### src/rtl/lc3_exec_pkg.sv
`default_nettype none
// ============================================================================
//  Module   : lc3_exec_pkg
//  Purpose  : Shared definitions for the LC-3 execution unit: ALU operation
//             codes, multiplier state encoding and the condition-code reset
//             value.
//  Revision : 1.0 - initial release
// ============================================================================
package lc3_exec_pkg;

    // ALU operation selects (driven on i_ALUK)
    localparam logic [2:0] ALU_ADD  = 3'b000;
    localparam logic [2:0] ALU_AND  = 3'b001;
    localparam logic [2:0] ALU_NOT  = 3'b010;
    localparam logic [2:0] ALU_PASS = 3'b011;
    localparam logic [2:0] ALU_MUL  = 3'b100;
    localparam logic [2:0] ALU_SHL  = 3'b101;
    localparam logic [2:0] ALU_SRA  = 3'b110;
    localparam logic [2:0] ALU_XOR  = 3'b111;

    // Sequential multiplier states
    typedef enum logic [1:0] {
        S_IDLE = 2'd0,
        S_RUN  = 2'd1,
        S_DONE = 2'd2
    } mul_state_t;

    // Condition codes come out of reset as Z
    localparam logic [2:0] c_NZP_RESET = 3'b010;

endpackage
`default_nettype wire

### src/rtl/seq_multiplier.sv
`default_nettype none
// ============================================================================
//  Module   : seq_multiplier
//  Purpose  : Shift-add unsigned multiplier, one multiplier bit per cycle.
//             Returns the low DATA_W bits of A*B after DATA_W RUN cycles.
//  Ports    : i_CLK, i_RST (async, active-high)
//             i_Start  - start request, honoured only in IDLE
//             i_A/i_B  - operands, captured on the start edge
//             o_Busy   - high while in RUN
//             o_Done   - one-cycle pulse in DONE
//             o_Prod   - product, held until the next completion
//  Revision : 1.0 - initial release
// ============================================================================
module seq_multiplier
    import lc3_exec_pkg::*;
#(
    parameter int DATA_W = 16
) (
    input  logic              i_CLK,
    input  logic              i_RST,
    input  logic              i_Start,
    input  logic [DATA_W-1:0] i_A,
    input  logic [DATA_W-1:0] i_B,
    output logic              o_Busy,
    output logic              o_Done,
    output logic [DATA_W-1:0] o_Prod
);

    localparam int             CNT_W      = $clog2(DATA_W);
    localparam logic [CNT_W-1:0] c_LAST_CNT = CNT_W'(DATA_W - 1);

    mul_state_t        r_state;
    mul_state_t        w_state_next;
    logic [DATA_W-1:0] r_mcand;
    logic [DATA_W-1:0] r_mplier;
    logic [DATA_W-1:0] r_acc;
    logic [DATA_W-1:0] r_prod;
    logic [CNT_W-1:0]  r_cnt;
    logic [DATA_W-1:0] w_acc_next;
    logic              w_last;

    // Accumulator value after the current RUN step; on the last step this is
    // the finished product, so it is loaded into r_prod directly.
    assign w_acc_next = r_acc + (r_mplier[0] ? r_mcand : '0);
    assign w_last     = (r_cnt == c_LAST_CNT);

    always_ff @(posedge i_CLK or posedge i_RST) begin
        if (i_RST) begin
            r_state <= S_IDLE;
        end else begin
            r_state <= w_state_next;
        end
    end

    always_comb begin
        w_state_next = r_state;
        o_Busy       = 1'b0;
        o_Done       = 1'b0;
        case (r_state)
            S_IDLE: begin
                if (i_Start) begin
                    w_state_next = S_RUN;
                end
            end
            S_RUN: begin
                o_Busy = 1'b1;
                if (w_last) begin
                    w_state_next = S_DONE;
                end
            end
            S_DONE: begin
                o_Done       = 1'b1;
                w_state_next = S_IDLE;
            end
            default: begin
                w_state_next = S_IDLE;
            end
        endcase
    end

    always_ff @(posedge i_CLK or posedge i_RST) begin
        if (i_RST) begin
            r_mcand  <= '0;
            r_mplier <= '0;
            r_acc    <= '0;
            r_cnt    <= '0;
            r_prod   <= '0;
        end else begin
            case (r_state)
                S_IDLE: begin
                    if (i_Start) begin
                        r_mcand  <= i_A;
                        r_mplier <= i_B;
                        r_acc    <= '0;
                        r_cnt    <= '0;
                    end
                end
                S_RUN: begin
                    r_acc    <= w_acc_next;
                    r_mcand  <= r_mcand << 1;
                    r_mplier <= r_mplier >> 1;
                    r_cnt    <= r_cnt + 1'b1;
                    if (w_last) begin
                        r_prod <= w_acc_next;
                    end
                end
                default: begin
                end
            endcase
        end
    end

    assign o_Prod = r_prod;

endmodule
`default_nettype wire

### src/rtl/lc3_exec_unit.sv
`default_nettype none
// ============================================================================
//  Module   : lc3_exec_unit
//  Purpose  : LC-3 execution unit: register file, operand selection,
//             extended ALU (with sequential multiply) and NZP register.
//  Ports    : i_CLK, i_RST (async, active-high)
//             i_LD_REG/i_DR_Addr/i_bus - register write from the bus
//             i_SR1_Addr/i_SR2_Addr    - source register selects
//             i_Imm_En/i_Imm           - immediate operand B (sign-extended)
//             i_ALUK                   - ALU operation
//             i_Start                  - start multiply
//             i_LD_CC                  - load NZP from the bus
//             o_SR1_Out                - SR1 read data
//             o_ToBus                  - ALU result
//             o_Busy/o_Done            - multiply status
//             o_N/o_Z/o_P              - condition codes
//  Revision : 1.0 - initial release
// ============================================================================
module lc3_exec_unit
    import lc3_exec_pkg::*;
#(
    parameter  int DATA_W   = 16,
    parameter  int NUM_REGS = 8,
    parameter  int IMM_W    = 5,
    localparam int ADDR_W   = $clog2(NUM_REGS)
) (
    input  logic              i_CLK,
    input  logic              i_RST,
    input  logic              i_LD_REG,
    input  logic [ADDR_W-1:0] i_DR_Addr,
    input  logic [ADDR_W-1:0] i_SR1_Addr,
    input  logic [ADDR_W-1:0] i_SR2_Addr,
    input  logic              i_Imm_En,
    input  logic [IMM_W-1:0]  i_Imm,
    input  logic [2:0]        i_ALUK,
    input  logic              i_Start,
    input  logic              i_LD_CC,
    input  logic [DATA_W-1:0] i_bus,
    output logic [DATA_W-1:0] o_SR1_Out,
    output logic [DATA_W-1:0] o_ToBus,
    output logic              o_Busy,
    output logic              o_Done,
    output logic              o_N,
    output logic              o_Z,
    output logic              o_P
);

    localparam int SH_W = $clog2(DATA_W);

    logic [DATA_W-1:0] r_regs [NUM_REGS];
    logic [2:0]        r_nzp;
    logic [DATA_W-1:0] w_op_a;
    logic [DATA_W-1:0] w_sr2;
    logic [DATA_W-1:0] w_imm_sext;
    logic [DATA_W-1:0] w_op_b;
    logic [SH_W-1:0]   w_shamt;
    logic [DATA_W-1:0] w_prod;
    logic [DATA_W-1:0] w_alu;
    logic              w_bus_neg;
    logic              w_bus_zero;

    // ------------------------------------------------------------------
    // Register file: combinational reads, write lands at the clock edge
    // ------------------------------------------------------------------
    always_ff @(posedge i_CLK or posedge i_RST) begin
        if (i_RST) begin
            for (int i = 0; i < NUM_REGS; i++) begin
                r_regs[i] <= '0;
            end
        end else if (i_LD_REG) begin
            r_regs[i_DR_Addr] <= i_bus;
        end
    end

    assign w_op_a     = r_regs[i_SR1_Addr];
    assign w_sr2      = r_regs[i_SR2_Addr];
    assign w_imm_sext = {{(DATA_W - IMM_W){i_Imm[IMM_W-1]}}, i_Imm};
    assign w_op_b     = i_Imm_En ? w_imm_sext : w_sr2;
    // Only the low bits of B form the shift amount, so it never reaches
    // DATA_W when DATA_W is a power of two.
    assign w_shamt    = w_op_b[SH_W-1:0];

    // ------------------------------------------------------------------
    // Multiplier: operands are captured on the start edge, so register
    // writes and address changes while it runs do not disturb it.
    // ------------------------------------------------------------------
    seq_multiplier #(
        .DATA_W (DATA_W)
    ) u_mul (
        .i_CLK   (i_CLK),
        .i_RST   (i_RST),
        .i_Start (i_Start),
        .i_A     (w_op_a),
        .i_B     (w_op_b),
        .o_Busy  (o_Busy),
        .o_Done  (o_Done),
        .o_Prod  (w_prod)
    );

    // ------------------------------------------------------------------
    // ALU
    // ------------------------------------------------------------------
    always_comb begin
        w_alu = '0;
        case (i_ALUK)
            ALU_ADD:  w_alu = w_op_a + w_op_b;
            ALU_AND:  w_alu = w_op_a & w_op_b;
            ALU_NOT:  w_alu = ~w_op_a;
            ALU_PASS: w_alu = w_op_a;
            ALU_MUL:  w_alu = w_prod;
            ALU_SHL:  w_alu = w_op_a << w_shamt;
            ALU_SRA:  w_alu = DATA_W'($signed(w_op_a) >>> w_shamt);
            ALU_XOR:  w_alu = w_op_a ^ w_op_b;
            default:  w_alu = '0;
        endcase
    end

    assign o_ToBus   = w_alu;
    assign o_SR1_Out = w_op_a;

    // ------------------------------------------------------------------
    // Condition codes: always one-hot
    // ------------------------------------------------------------------
    assign w_bus_neg  = i_bus[DATA_W-1];
    assign w_bus_zero = (i_bus == '0);

    always_ff @(posedge i_CLK or posedge i_RST) begin
        if (i_RST) begin
            r_nzp <= c_NZP_RESET;
        end else if (i_LD_CC) begin
            r_nzp <= {w_bus_neg, w_bus_zero, ~(w_bus_neg | w_bus_zero)};
        end
    end

    assign o_N = r_nzp[2];
    assign o_Z = r_nzp[1];
    assign o_P = r_nzp[0];

endmodule
`default_nettype wire
### config.mk
export PLATFORM = ihp-sg13g2
export DESIGN_NAME = lc3_exec_unit
export DESIGN_NICKNAME = d
export VERILOG_FILES = /design/src/rtl/lc3_exec_pkg.sv /design/src/rtl/seq_multiplier.sv /design/src/rtl/lc3_exec_unit.sv
export SDC_FILE = /design/constraint.sdc
export NUM_CORES = 1
export LEC_CHECK = 0
export BUFFER_PORTS_ARGS = -buffer_cell sg13g2_buf_2
export CAP_MARGIN = 20
export CELL_PAD_IN_SITES_DETAIL_PLACEMENT = 0
export CELL_PAD_IN_SITES_GLOBAL_PLACEMENT = 1
export CORE_UTILIZATION = 51
export DETAILED_ROUTE_END_ITERATION = 7
export HOLD_SLACK_MARGIN = 0.15
export PLACE_DENSITY = 0.95
export SYNTH_ARGS = -nofsm -noshare
export SYNTH_HDL_FRONTEND = slang
export SYNTH_SLANG_ARGS = --single-unit
### constraint.sdc
create_clock -name i_CLK -period 5.9 [get_ports i_CLK]
set_clock_uncertainty 0.15 [all_clocks]
set_input_delay 0.885 -clock i_CLK [delete_from_list [all_inputs] [get_ports i_CLK]]
set_output_delay 0.885 -clock i_CLK [all_outputs]
set_load 0.05 [all_outputs]
# Word level (Yosys, flattened, before mapping)
# Cells that the tools add are included.
dict set report op_classes {
  addsub 3
  n_lt_le_gt_ge 4
  n_eq_ne 12
  shifts 2
  n_mux 25
  bitwise_logic 8
  n_reduce_logical 8
}
# operator count
set ops {}
lappend ops {{16-bit 2-to-1 mux} 10}
lappend ops {{128-bit bitwise mux} 1}
lappend ops {{16-bit one-hot mux with 8 select lines} 1}
lappend ops {{16-bit binary-select mux with 3-bit select} 2}
lappend ops {{16-bit one-hot mux with 2 select lines} 3}
lappend ops {{16-bit demux with 3-bit select} 1}
lappend ops {{16-bit adder} 2}
lappend ops {{16-bit bitwise AND} 1}
lappend ops {{16-bit zero test} 1}
lappend ops {{16-bit inverter} 1}
lappend ops {{16-bit by 4-bit << shifter with 16-bit output} 1}
lappend ops {{16-bit by 4-bit >>> shifter with 16-bit output} 1}
lappend ops {{16-bit XOR} 1}
lappend ops {{3-bit equality test (second input constant)} 4}
lappend ops {{4-bit >= comparator (second input constant)} 3}
lappend ops {{3-bit inverter with 4-bit output} 3}
lappend ops {{4-bit one-hot mux with 2 select lines} 1}
lappend ops {{3-bit by 2-bit equality test with 1-bit output (second input constant)} 2}
lappend ops {{2-bit AND reduction} 3}
lappend ops {{4-bit by 1-bit adder with 4-bit output (second input constant)} 1}
lappend ops {{4-bit equality test (second input constant)} 1}
lappend ops {{4-bit by 1-bit < comparator with 1-bit output (second input constant)} 1}
lappend ops {{2-bit 2-to-1 mux} 2}
lappend ops {{4-bit 2-to-1 mux} 1}
lappend ops {{13 further kinds} 14}
dict set report totals {
  regBits 201
  in_bits 39
  output_inout_bits 37
}

# Logic depth before layout (Yosys ltp)
# Gate-level depths: netlist of run 1.
dict set report depth {
  depth_word 7
  ltp_mapped 17
  depth_no_buf 12
}

# By module
# A second synthesis of run 1 with hierarchy kept.
dict set report hier_totals {
  cells_unflattened 1605
  area_unflattened_um2 26854.1
}
# module n_inst cells_per_inst area_each_um2
set modules_own_cells {}
lappend modules_own_cells {lc3_exec_unit 1 1086 19202.7}
lappend modules_own_cells {seq_multiplier 1 519 7651.3}

# Worst setup path after synthesis of run 1
# Ideal clock, no wire load.
dict set report synth_timing {
  kind {in2out}
  from {input i_SR1_Addr[0]}
  to {output o_ToBus[14]}
  t_arrival_ns 3.116
  t_required_ns 4.865
  setup_slack_ns 1.749
  path_stages 15
  path_buffers 4
  cell_sequence {buf_8 -> mux4_1 -> mux2_1 -> buf_1 -> nand2_2 -> a221oi_1 -> buf_4 -> o21ai_1 -> nand3_1 -> a221oi_1 -> nor3_2 -> a221oi_1 -> buf_2 -> or4_1 -> nand4_1}
}
dict set report synth_via {
  elab_chain_cells 6
  elab_cells_between_ends 11
  cone_classes {1 x add/sub; 2 x shift; 4 x mux; 4 x bitwise}
}
# element line_no
set synth_rtl {}
lappend synth_rtl {{start: declaration} lc3_exec_unit.sv:31} ;# input logic [ADDR_W-1:0] i_SR1_Addr,
lappend synth_rtl {{3-bit inverter with 4-bit output (implied by the code) *} lc3_exec_unit.sv:75} ;# assign w_op_a = r_regs[i_SR1_Addr];
lappend synth_rtl {{16-bit binary-select mux with 3-bit select *} lc3_exec_unit.sv:75}
lappend synth_rtl {{16-bit 2-to-1 mux (implied by the code) * (2 in series)} lc3_exec_unit.sv:75}
lappend synth_rtl {{named net o_SR1_Out[0]} lc3_exec_unit.sv:39} ;# output logic [DATA_W-1:0] o_SR1_Out,
lappend synth_rtl {{16-bit adder, or another cell as far along} lc3_exec_unit.sv:106} ;# ALU_ADD: w_alu = w_op_a + w_op_b;
lappend synth_rtl {{16-bit one-hot mux with 8 select lines *} lc3_exec_unit.sv:105} ;# case (i_ALUK)
lappend synth_rtl {{end: declaration} lc3_exec_unit.sv:40} ;# output logic [DATA_W-1:0] o_ToBus,
# The timed path passes the listed nets; every way through them passes the cells marked *. The select of a mux whose other input is x is not followed.

# Worst setup path after layout of run 1
dict set report layout_timing {
  from {input i_SR1_Addr[0]}
  to {output o_ToBus[15]}
}
dict set report layout_via {
  elab_chain_cells 6
  elab_cells_between_ends 11
  cone_classes {1 x add/sub; 2 x shift; 4 x mux; 4 x bitwise}
}
# element line_no
set layout_rtl {}
lappend layout_rtl {{3-bit inverter with 4-bit output (implied by the code) *} lc3_exec_unit.sv:75}
lappend layout_rtl {{16-bit binary-select mux with 3-bit select *} lc3_exec_unit.sv:75}
lappend layout_rtl {{16-bit 2-to-1 mux (implied by the code) * (2 in series)} lc3_exec_unit.sv:75}
lappend layout_rtl {{16-bit adder, or another cell as far along} lc3_exec_unit.sv:106}
lappend layout_rtl {{16-bit one-hot mux with 8 select lines *} lc3_exec_unit.sv:105}
# Every way passes the cells marked *; elsewhere a longest branch is shown, timed or not. The select of a mux whose other input is x is not followed.

==> results of run 1 <==
-- power groups by stage --
stage	clock network [mW]	registers, mW	logic (mW)
floorplan	0	2.46	1.29
finish	1.18	2.57	1.64
global placement	0	2.55	1.54
global route	1.23	2.60	1.78
detailed placement	0	2.57	1.58
CTS	1.18	2.56	1.62
-- registers in the layout, summed over array words and instances, names as in the netlist --
register	flops
u_mul.r_mplier	16
u_mul.r_state	2
r_nzp	3
u_mul.o_Prod	16
r_regs	128
u_mul.r_cnt	4
u_mul.r_mcand	16
u_mul.r_acc	16
-- final timing paths --
kind	end	slack (ns)
max in group asynchronous	r_regs[125]	3.49
worst min-delay path	r_nzp[1]	0.15
worst max register to register	u_mul.r_acc[15]	3.19
worst max-delay path	o_ToBus[15]	0.90
min in group asynchronous	r_regs[84]	0.76
worst min register to register	r_nzp[1]	0.15
-- cells in the mapped netlist (12+ instances only) --
cell type,number,share of area
dfrbpq_1,201,0.39
nand2b_1,26,0.0093
a21o_1,25,0.013
and2_1,13,0.0047
inv_1,51,0.011
nor3_1,35,0.013
mux4_1,61,0.092
buf_1,150,0.043
a221oi_1,27,0.015
a21oi_1,99,0.035
xnor2_1,31,0.018
nor2_1,146,0.042
o21ai_1,135,0.048
nand2_1,120,0.034
xor2_1,17,0.0097
nand3_1,25,0.0089
buf_2,30,0.011
a22oi_1,53,0.023
mux2_1,200,0.14
nor2b_1,14,0.0050
nand4_1,12,0.0052
-- critical path: stages --
cell and delay (ns):
buf_2 0.12, buf_2 0.24, buf_1 0.26, buf_1 0.32, buf_1 0.29, mux4_1 0.29
mux2_1 0.14, inv_1 0.10, nand2_1 0.09, a221oi_1 0.26, nor3_2 0.13, a221oi_1 0.35
and4_1 0.23, or4_1 0.09, buf_2 0.14
-- cells in the final DEF (no fill, tap or decap), drive strengths merged --
cell type and count:
buf 295, a221oi 27, a21o 25, nand2 121, a22oi 53, mux4 61
dfrbpq 201, and4 1, a21oi 99, nand3 25, dlygate4sd3 11, and3 4
nor3 36, nor4 7, and2 13, or4 6, or3 1, xnor2 31
nor2b 14, or2 10, mux2 200, nor2 146, inv 52, xor2 17
nand2b 26, nand4 12, o21ai 135
-- layout make-up --
| type | instances | area share |
|---|---|---|
| Clock buffer | 34 | 0.0525 |
| Clock inverter | 1 | 0.000200 |
| Inverter | 51 | 0.0102 |
| Multi-Input combinational cell | 1070 | 0.495 |
| Sequential cell | 201 | 0.361 |
| Timing Repair Buffer | 272 | 0.0811 |
-- kinds of logic after synthesis --
family | Yosys count | share of synthesized area
and+or+nand+nor | 422 | 0.136
AOI/OAI and AO/OA | 339 | 0.134
muxes | 261 | 0.235
buffers and inverters | 249 | 0.0791
DFF | 201 | 0.388
xor gates and xnor gates | 48 | 0.0275
-- layer usage --
layer | vias to the layer above | global-route usage | wire length, um
Metal1 | 5796 | - | -
Metal2 | 5838 | 0.291 | 29800
Metal3 | 618 | 0.177 | 25600
Metal4 | 8 | 0.00920 | 4670
Metal5 | - | 0 | 72
==> impl_metrics.env, run 1 <==
export IMPL_clock_sinks=201
export IMPL_avgViaCountPerCell=7.53
export IMPL_instances_no_fill=1629
export IMPL_hpwlAfterDp_mm=46.0
export IMPL_max_freq_mhz=200
export IMPL_syn_avg_cell_area_um2=16.7
export IMPL_drive_gt1_frac=0.0688
export IMPL_crit_type="in2out"
export IMPL_vdd_drop_max_mv=3.93
export IMPL_pwr_share_clk=0.219
export IMPL_multi_input_area_um2=13500
export IMPL_fp_dieArea_um2=66600
export IMPL_vias=12300
export IMPL_slew_viol_final=0
export IMPL_finalNetCount=1666
export IMPL_grt_antenna_before_repair=0
export IMPL_design_area_um2=27300
export IMPL_fillCellCount=2524
export IMPL_floorplan_initialDensity=0.519
export IMPL_hold_slack_ns=0.146
export IMPL_rows=58
export IMPL_cts_buffers=31
export IMPL_grt_util_all_layers=0.116
export IMPL_min_delay_start="r_nzp[1]"
export IMPL_tap_cells=0
export IMPL_drt_iter0_drc=941
export IMPL_rsz0062_at_grt="no"
export IMPL_clk_path_buf_depth=3
export IMPL_mappedNetlistArea_um2=25400
export IMPL_ctsResizeCount=0
export IMPL_min_path_cells=2
export IMPL_crit_path_start="i_SR1_Addr[0]"
export IMPL_utilization=0.559
export IMPL_p_leak_nw=1530
export IMPL_relSlewSlack=0.716
export IMPL_min_period_ns=5.00
export IMPL_die_h_um=258
export IMPL_hold_viol=0
export IMPL_tns_ns=0
export IMPL_htreeDepth=2
export IMPL_die_w_um=258
export IMPL_p_seq_frac=0.476
export IMPL_grt_pass1_vias=12000
export IMPL_dp_cells=1583
export IMPL_worst_ep_arrival_time_ns=3.96
export IMPL_coreArea_um2=48800
export IMPL_start_kind="input pin"
export IMPL_wl_per_cell_um=36.9
export IMPL_pre_cts_ws_ns=0.992
export IMPL_critPathRequiredTime_ns=4.87
export IMPL_area_growth_pct=7.58
export IMPL_clk_pin_slew_worst_paths_ns=0.03
export IMPL_route_detailed_drc=0
export IMPL_yosys_register_bits=201
export IMPL_p_comb_frac=0.305
export IMPL_diodes=0
export IMPL_syn_nets=1559
export IMPL_r2r_start="u_mul.r_mcand[3]"
export IMPL_worstMarginPinSlew_ns=0.713
export IMPL_maxCapViolCount=0
export IMPL_p_per_area_nw_per_um2=198
export IMPL_setup_violations=0
export IMPL_drt_pass1_iter_count=5
export IMPL_cts_setup_buffers=0
export IMPL_portBuffers=75
export IMPL_cts_root_buf="buf_8"
export IMPL_ys_seq_area_frac=0.388
export IMPL_place_area_um2=25700
export IMPL_switching_share=0.298
export IMPL_worst_setup_path_end_kind="primary output"
export IMPL_setup_slack_ns=0.904
export IMPL_syn_inst=1520
export IMPL_p_switching_mw=1.61
export IMPL_yosys_most_used_dff="dfrbpq_1"
export IMPL_gp_congestion=0.548
export IMPL_ctsHoldBuffers=11
export IMPL_grt_start_max_net_pins=9
export IMPL_seqCellArea_um2=9850
export IMPL_rr_worst_depth=12
export IMPL_path_max_fanout=8
export IMPL_io_pins=76
export IMPL_cts_tree="done"
export IMPL_grt_overflow=0
export IMPL_p_total_mw=5.40
export IMPL_status="completed"
export IMPL_hold_class="reg2reg"
export IMPL_synth_cell_types=32
export IMPL_p_int_mw=3.79
export IMPL_fanout_violations=0
export IMPL_post_route_period_util=0.847
export IMPL_ant_nets=0
export IMPL_drt_wl_total_mm=60.1
export IMPL_grt_pass1_wl_mm=90.2
export IMPL_synth_warning_count=1
export IMPL_insertion_delay_ns=0.30
Power figures use the tool's default switching activity.
==> run 2, diff against run 1 <==
--- a/config.mk
+++ b/config.mk
@@ -9,10 +9,10 @@
 export CAP_MARGIN = 20
 export CELL_PAD_IN_SITES_DETAIL_PLACEMENT = 0
 export CELL_PAD_IN_SITES_GLOBAL_PLACEMENT = 1
-export CORE_UTILIZATION = 51
+export CORE_UTILIZATION = 46
 export DETAILED_ROUTE_END_ITERATION = 7
 export HOLD_SLACK_MARGIN = 0.15
-export PLACE_DENSITY = 0.95
+export PLACE_DENSITY = 0.91
 export SYNTH_ARGS = -nofsm -noshare
 export SYNTH_HDL_FRONTEND = slang
 export SYNTH_SLANG_ARGS = --single-unit
==> constraint.sdc (replaced) <==
create_clock -name i_CLK -period 4.45 [get_ports i_CLK]
set_clock_uncertainty 0.15 [all_clocks]
set_input_delay 0.6675 -clock i_CLK [delete_from_list [all_inputs] [get_ports i_CLK]]
set_output_delay 0.6675 -clock i_CLK [all_outputs]
set_load 0.05 [all_outputs]
==> run 2 against run 1 <==
  * Flip-flop and latch count stayed put
  * Largest cell class unchanged
  * Hold slack gained 0.0028 ns
  * Cell area increased by 0.30%
  * Highest routed layer unchanged
  * Critical path depth is 1 higher
  * Cell count up 0.49%
  * Non-clock buffer count is 8 higher
  * Register-to-register slack got worse by 1.5 ns
  * Clock power is 34% higher
  * Routed wire length fell by 2.6%
  * Power is 33% higher
  * Utilization decreased by 5.2 points
==> impl_metrics.env, run 2 (synthesized netlist as in run 1, its figures left out) <==
export IMPL_status="completed"
export IMPL_rsz0062_at_grt="no"
export IMPL_area_growth_pct=7.90
export IMPL_cp_slowest_cell="buf_1"
export IMPL_setup_violations=0
export IMPL_hold_class="reg2reg"
export IMPL_coreArea_um2=54000
export IMPL_utilization=0.507
export IMPL_tap_cells=0
export IMPL_drt_wl_total_mm=58.6
export IMPL_portBuffers=75
export IMPL_dp_cells=1591
export IMPL_p_per_area_nw_per_um2=262
export IMPL_cts_tree="done"
export IMPL_drive_gt1_frac=0.0776
export IMPL_hold_viol=0
export IMPL_grt_pass1_vias=11800
export IMPL_design_area_um2=27400
export IMPL_maxCapViolCount=0
export IMPL_relSlewSlack=0.816
export IMPL_fanout_violations=0
export IMPL_worstPathCellList="buf_2 > buf_1 > buf_1 > mux4_1 > a21oi_1 > inv_1 > buf_1 > nor2_1 > nor2_1 > mux2_1 > nor2_1 > a21oi_1 > a221oi_1 > o21ai_1 > or4_1 > buf_2"
export IMPL_start_kind="input pin"
export IMPL_slew_viol_final=0
export IMPL_critPathRequiredTime_ns=3.63
export IMPL_path_max_fanout=8
export IMPL_grt_pass1_wl_mm=88.5
export IMPL_worst_setup_path_end_kind="primary output"
export IMPL_setup_slack_ns=0.300
export IMPL_route_detailed_drc=0
export IMPL_floorplan_initialDensity=0.469
export IMPL_grt_antenna_before_repair=0
export IMPL_htreeDepth=2
export IMPL_worstMarginPinSlew_ns=0.461
export IMPL_clk_pin_slew_worst_paths_ns=0.03
export IMPL_finalNetCount=1674
export IMPL_p_leak_nw=1840
export IMPL_final_common_cell="dfrbpq_1"
export IMPL_die_h_um=270
export IMPL_io_pins=76
export IMPL_max_freq_mhz=241
export IMPL_clock_sinks=201
export IMPL_die_w_um=270
export IMPL_insertion_delay_ns=0.32
export IMPL_instances_no_fill=1637
export IMPL_worst_ep_arrival_time_ns=3.33
export IMPL_clk_path_buf_depth=3
export IMPL_diodes=0
export IMPL_wl_per_cell_um=35.8
export IMPL_drt_pass1_iter_count=5
export IMPL_cts_root_buf="buf_8"
export IMPL_min_period_ns=4.15
export IMPL_vdd_drop_max_mv=4.61
export IMPL_cpPeakStageDelay_ns=0.31
export IMPL_post_route_period_util=0.932
export IMPL_gp_congestion=0.581
export IMPL_hpwlAfterDp_mm=45.8
export IMPL_avgViaCountPerCell=7.29
export IMPL_fp_dieArea_um2=72800
export IMPL_final_cell_mix="201 x dfrbpq_1, 200 x mux2_1, 179 x buf_1"
export IMPL_ant_nets=0
export IMPL_fillCellCount=2982
export IMPL_tns_ns=0
export IMPL_rows=61
export IMPL_pre_cts_ws_ns=0.241
export IMPL_largest_reg_flops=128
export IMPL_place_area_um2=25800
export IMPL_grt_start_max_net_pins=9
export IMPL_top_register="r_regs"
export IMPL_vias=11900
export IMPL_cts_buffers=31
export IMPL_grt_overflow=0
export IMPL_drt_iter0_drc=856
export IMPL_grt_util_all_layers=0.104
export IMPL_crit_type="in2out"
==> run 2: cell types whose count changed in the layout (fill, tap and decap cells not counted), sizes merged <==
| cell | previous run | this run |
|---|---|---|
| dlygate4sd3 | 11 | 10 |
| buf | 295 | 304 |
==> run 2: final timing paths <==
check / start / slack, ns / to / cells past startpoint
max in group asynchronous: i_RST / 2.40 / r_regs[14] / 7
min in group asynchronous: i_RST / 0.58 / u_mul.r_mplier[3] / 2
min reg2reg: u_mul.r_mplier[13] / 0.15 / u_mul.r_mplier[13] / 2
max reg2reg: u_mul.r_mcand[3] / 1.68 / u_mul.o_Prod[13] / 12
max: i_SR1_Addr[0] / 0.30 / o_ToBus[15] / 16
min: u_mul.r_mplier[13] / 0.15 / u_mul.r_mplier[13] / 2
==> run 2: critical path, delay by kind of cell <==
kind,cells,cell delay (ns)
buffers and inverters,6,1.08
AOI/OAI and AO/OA,4,0.63
and+or+nand+nor,4,0.49
muxes,2,0.44
==> run 2: layer usage <==
metal / share of wire / routed length, um / track usage
Metal5: 0.0018 / 108 / 0
Metal4: 0.048 / 2830 / 0.00449
Metal3: 0.43 / 25200 / 0.159
Metal2: 0.52 / 30400 / 0.263
==> run 2: metrics by stage <==
step                      hold WS (ns)  power [mW]
after floorplan                  0.113        4.97
final                            0.149        7.16
after global routing             0.163        7.44
after global placement           0.124        5.44
after CTS                        0.150        7.11
after detailed placement         0.133        5.50
==> run 2: area by class of cell <==
cell class | instances | area, um2 | share of cell area
Multi-Input combinational cell | 1070 | 13500 | 0.494
Clock inverter | 1 | 5.44 | 0.000199
Clock buffer | 34 | 1430 | 0.0524
Timing Repair Buffer | 280 | 2290 | 0.0838
Sequential cell | 201 | 9850 | 0.360
Inverter | 51 | 278 | 0.0101
==> run 2: what timing repair did <==
item | in CTS | in global routing
hold buffers | 10 | 0
hold endpoints to repair | 10 | 0
endpoints found under the setup margin | 0 | 1
setup buffers | 0 | 1
resized for setup | 0 | 0
==> run 2: power by group <==
group / total [mW] / switching, mW / internal, mW
clock network: 1.58 / 0.558 / 1.02
registers: 3.39 / 0.302 / 3.09
logic: 2.18 / 1.27 / 0.911
==> run 3, diff against run 2 <==
--- a/config.mk
+++ b/config.mk
@@ -15,4 +15,5 @@
 export PLACE_DENSITY = 0.91
 export SYNTH_ARGS = -nofsm -noshare
 export SYNTH_HDL_FRONTEND = slang
+export SYNTH_HIERARCHICAL = 1
 export SYNTH_SLANG_ARGS = --single-unit
==> run 3 against run 2 <==
  * Cell count is 7.5% higher
  * Critical path type unchanged
  * Sequential share of layout area is 2.1 points lower
  * Critical endpoint is now o_ToBus[9]
  * Clock power hardly changed
  * Global-route usage is 0.51 points higher
  * Routed wire length is 11% higher
  * Register-to-register slack better by 0.39 ns
  * Synthesized cell count is 5.6% higher
  * Combinational power is 10% higher
  * Cell area is 6.1% higher
  * Largest cell class unchanged
  * Flip-flop and latch count stayed put
  * Non-clock buffer count is 12 higher
  * First-iteration DRC count is 36% higher
==> impl_metrics.env, run 3 <==
export IMPL_max_freq_mhz=247
export IMPL_clk_path_buf_depth=3
export IMPL_fp_dieArea_um2=76500
export IMPL_switching_share=0.306
export IMPL_worst_setup_path_end_kind="primary output"
export IMPL_slew_viol_final=0
export IMPL_seqCellArea_um2=9850
export IMPL_top_register="r_regs"
export IMPL_wl_per_cell_um=36.9
export IMPL_clk_pin_slew_worst_paths_ns=0.03
export IMPL_portBuffers=75
export IMPL_tap_cells=0
export IMPL_syn_nets=1644
export IMPL_grt_antenna_before_repair=0
export IMPL_cts_root_buf="buf_8"
export IMPL_finalNetCount=1796
export IMPL_post_route_period_util=0.910
export IMPL_p_int_mw=5.10
export IMPL_avgViaCountPerCell=7.73
export IMPL_die_w_um=277
export IMPL_rsz0062_at_grt="no"
export IMPL_syn_avg_cell_area_um2=16.7
export IMPL_cts_setup_buffers=0
export IMPL_tns_ns=0
export IMPL_relSlewSlack=0.711
export IMPL_clock_sinks=201
export IMPL_grt_pass1_vias=13000
export IMPL_vdd_drop_max_mv=6.31
export IMPL_multi_input_area_um2=15000
export IMPL_ys_top_cells_by_count="215 x mux2_1, 201 x dfrbpq_1, 184 x o21ai_1"
export IMPL_ys_seq_area_frac=0.367
export IMPL_die_h_um=277
export IMPL_area_growth_pct=8.08
export IMPL_worst_ep_arrival_time_ns=3.23
export IMPL_fillCellCount=3169
export IMPL_pwr_share_clk=0.214
export IMPL_p_total_mw=7.35
export IMPL_io_pins=76
export IMPL_synth_cell_types=39
export IMPL_largest_reg_flops=128
export IMPL_synthMuxAreaShare=0.240
export IMPL_grt_util_all_layers=0.109
export IMPL_coreArea_um2=57400
export IMPL_final_cell_mix="215 x mux2_1, 201 x dfrbpq_1, 195 x buf_1"
export IMPL_insertion_delay_ns=0.31
export IMPL_diodes=0
export IMPL_drive_gt1_frac=0.0836
export IMPL_critPathRequiredTime_ns=3.63
export IMPL_htreeDepth=2
export IMPL_synth_simple_area_share=0.140
export IMPL_cts_tree="done"
export IMPL_worstMarginPinSlew_ns=0.724
export IMPL_synthTopCellsByArea="dfrbpq_1 37%, mux2_1 15%, mux4_1 9.5%"
export IMPL_setup_violations=0
export IMPL_path_max_fanout=8
export IMPL_synth_warning_count=4
export IMPL_start_kind="input pin"
export IMPL_cts_buffers=31
export IMPL_hold_class="reg2reg"
export IMPL_grt_overflow=0
export IMPL_synth_most_common_cell="mux2_1"
export IMPL_drt_wl_total_mm=64.9
export IMPL_p_per_area_nw_per_um2=253
export IMPL_synth_top_area_frac=0.367
export IMPL_synth_xor_area_share=0.0211
export IMPL_hold_viol=0
export IMPL_floorplan_initialDensity=0.468
export IMPL_min_period_ns=4.05
export IMPL_p_comb_frac=0.326
export IMPL_vias=13600
export IMPL_yosys_most_used_dff="dfrbpq_1"
export IMPL_route_detailed_drc=0
export IMPL_status="completed"
export IMPL_ant_nets=0
export IMPL_grt_start_max_net_pins=9
export IMPL_drt_iter0_drc=1168
export IMPL_fanout_violations=0
export IMPL_p_switching_mw=2.25
export IMPL_crit_type="in2out"
export IMPL_yosys_register_bits=201
export IMPL_synth_compound_area_share=0.155
export IMPL_gp_congestion=0.544
export IMPL_drt_pass1_iter_count=5
export IMPL_mappedNetlistArea_um2=26900
export IMPL_hpwlAfterDp_mm=50.6
export IMPL_syn_inst=1605
export IMPL_p_leak_nw=1960
export IMPL_grt_pass1_wl_mm=97.6
export IMPL_maxCapViolCount=0
export IMPL_p_seq_frac=0.460
export IMPL_final_common_cell="mux2_1"
export IMPL_synth_comb_area_leader="multiplexers"
export IMPL_synth_top_area_cell="dfrbpq_1"
export IMPL_rows=63
-- run 3: cell families after synthesis --
| logic type | after synthesis |
|---|---|
| AND/OR/NAND/NOR | 438 |
| AO/OA/AOI/OAI | 409 |
| multiplexers | 282 |
| buffers and inverters | 236 |
| flip-flops | 201 |
| XOR/XNOR | 39 |
-- run 3: per-layer routing --
layer | vias up | track usage | wire length, um
Metal5 | - | 0 | 117
Metal4 | 18 | 0.00698 | 5100
Metal1 | 6319 | - | -
Metal3 | 674 | 0.161 | 27400
Metal2 | 6594 | 0.280 | 32300
-- run 3: repair_timing --
item | CTS | global route
resized for setup | 0 | 0
endpoints found under the hold margin | 13 | 0
hold buffers | 13 | 0
endpoints found under the setup margin | 0 | 0
-- run 3: through the flow --
step                hold WS, ns  area [um2]  setup slack [ns]  instances   util
CTS                       0.152       29000             0.489       1759  0.506
global route              0.167       29000             0.271       1759  0.506
global placement          0.121       27400             0.560       1711  0.477
floorplan                 0.111       26900              1.03       1605      -
finish                    0.147       29000             0.400       1759  0.506
detailed placement        0.125       27400             0.507       1711  0.477
-- run 3: power groups by stage --
| stage | Combinational [mW] | Clock, mW | Sequential (mW) |
|---|---|---|---|
| 3_3_place_gp | 2.25 | 0 | 3.37 |
| 5_1_grt | 2.58 | 1.64 | 3.42 |
| 6_report | 2.40 | 1.58 | 3.38 |
| 4_1_cts | 2.36 | 1.57 | 3.37 |
| 3_5_place_dp | 2.30 | 0 | 3.39 |
| 2_1_floorplan | 1.81 | 0 | 3.25 |
-- run 3: layout make-up --
| class | instances | area share |
|---|---|---|
| Sequential cell | 201 | 0.339 |
| Multi-Input combinational cell | 1168 | 0.516 |
| Timing Repair Buffer | 292 | 0.0825 |
| Clock buffer | 34 | 0.0494 |
| Inverter | 63 | 0.0132 |
| Clock inverter | 1 | 0.000188 |
-- run 3: critical path, stage by stage --
cell and delay (ns):
buf_2 0.11, buf_1 0.23, nor2_1 0.11, nor2b_1 0.09
or4_1 0.31, o21ai_1 0.33, a221oi_1 0.20, o21ai_1 0.30
nor2_2 0.09, o21ai_1 0.23, a221oi_1 0.17, o21ai_1 0.19
buf_2 0.20
-- run 3: path summary, 6_finish.rpt --
path	start	end	slack (ns)	depth (start not counted)
worst max-delay path	i_SR1_Addr[1]	o_ToBus[9]	0.40	13
worst min-delay path	u_mul/o_Prod[6]	u_mul/o_Prod[6]	0.15	2
worst max register to register	u_mul/r_mplier[0]	u_mul/r_acc[12]	2.07	11
worst min register to register	u_mul/o_Prod[6]	u_mul/o_Prod[6]	0.15	2
max in group asynchronous	i_RST	r_nzp[2]	2.56	6
min in group asynchronous	i_RST	u_mul/r_acc[4]	0.54	2
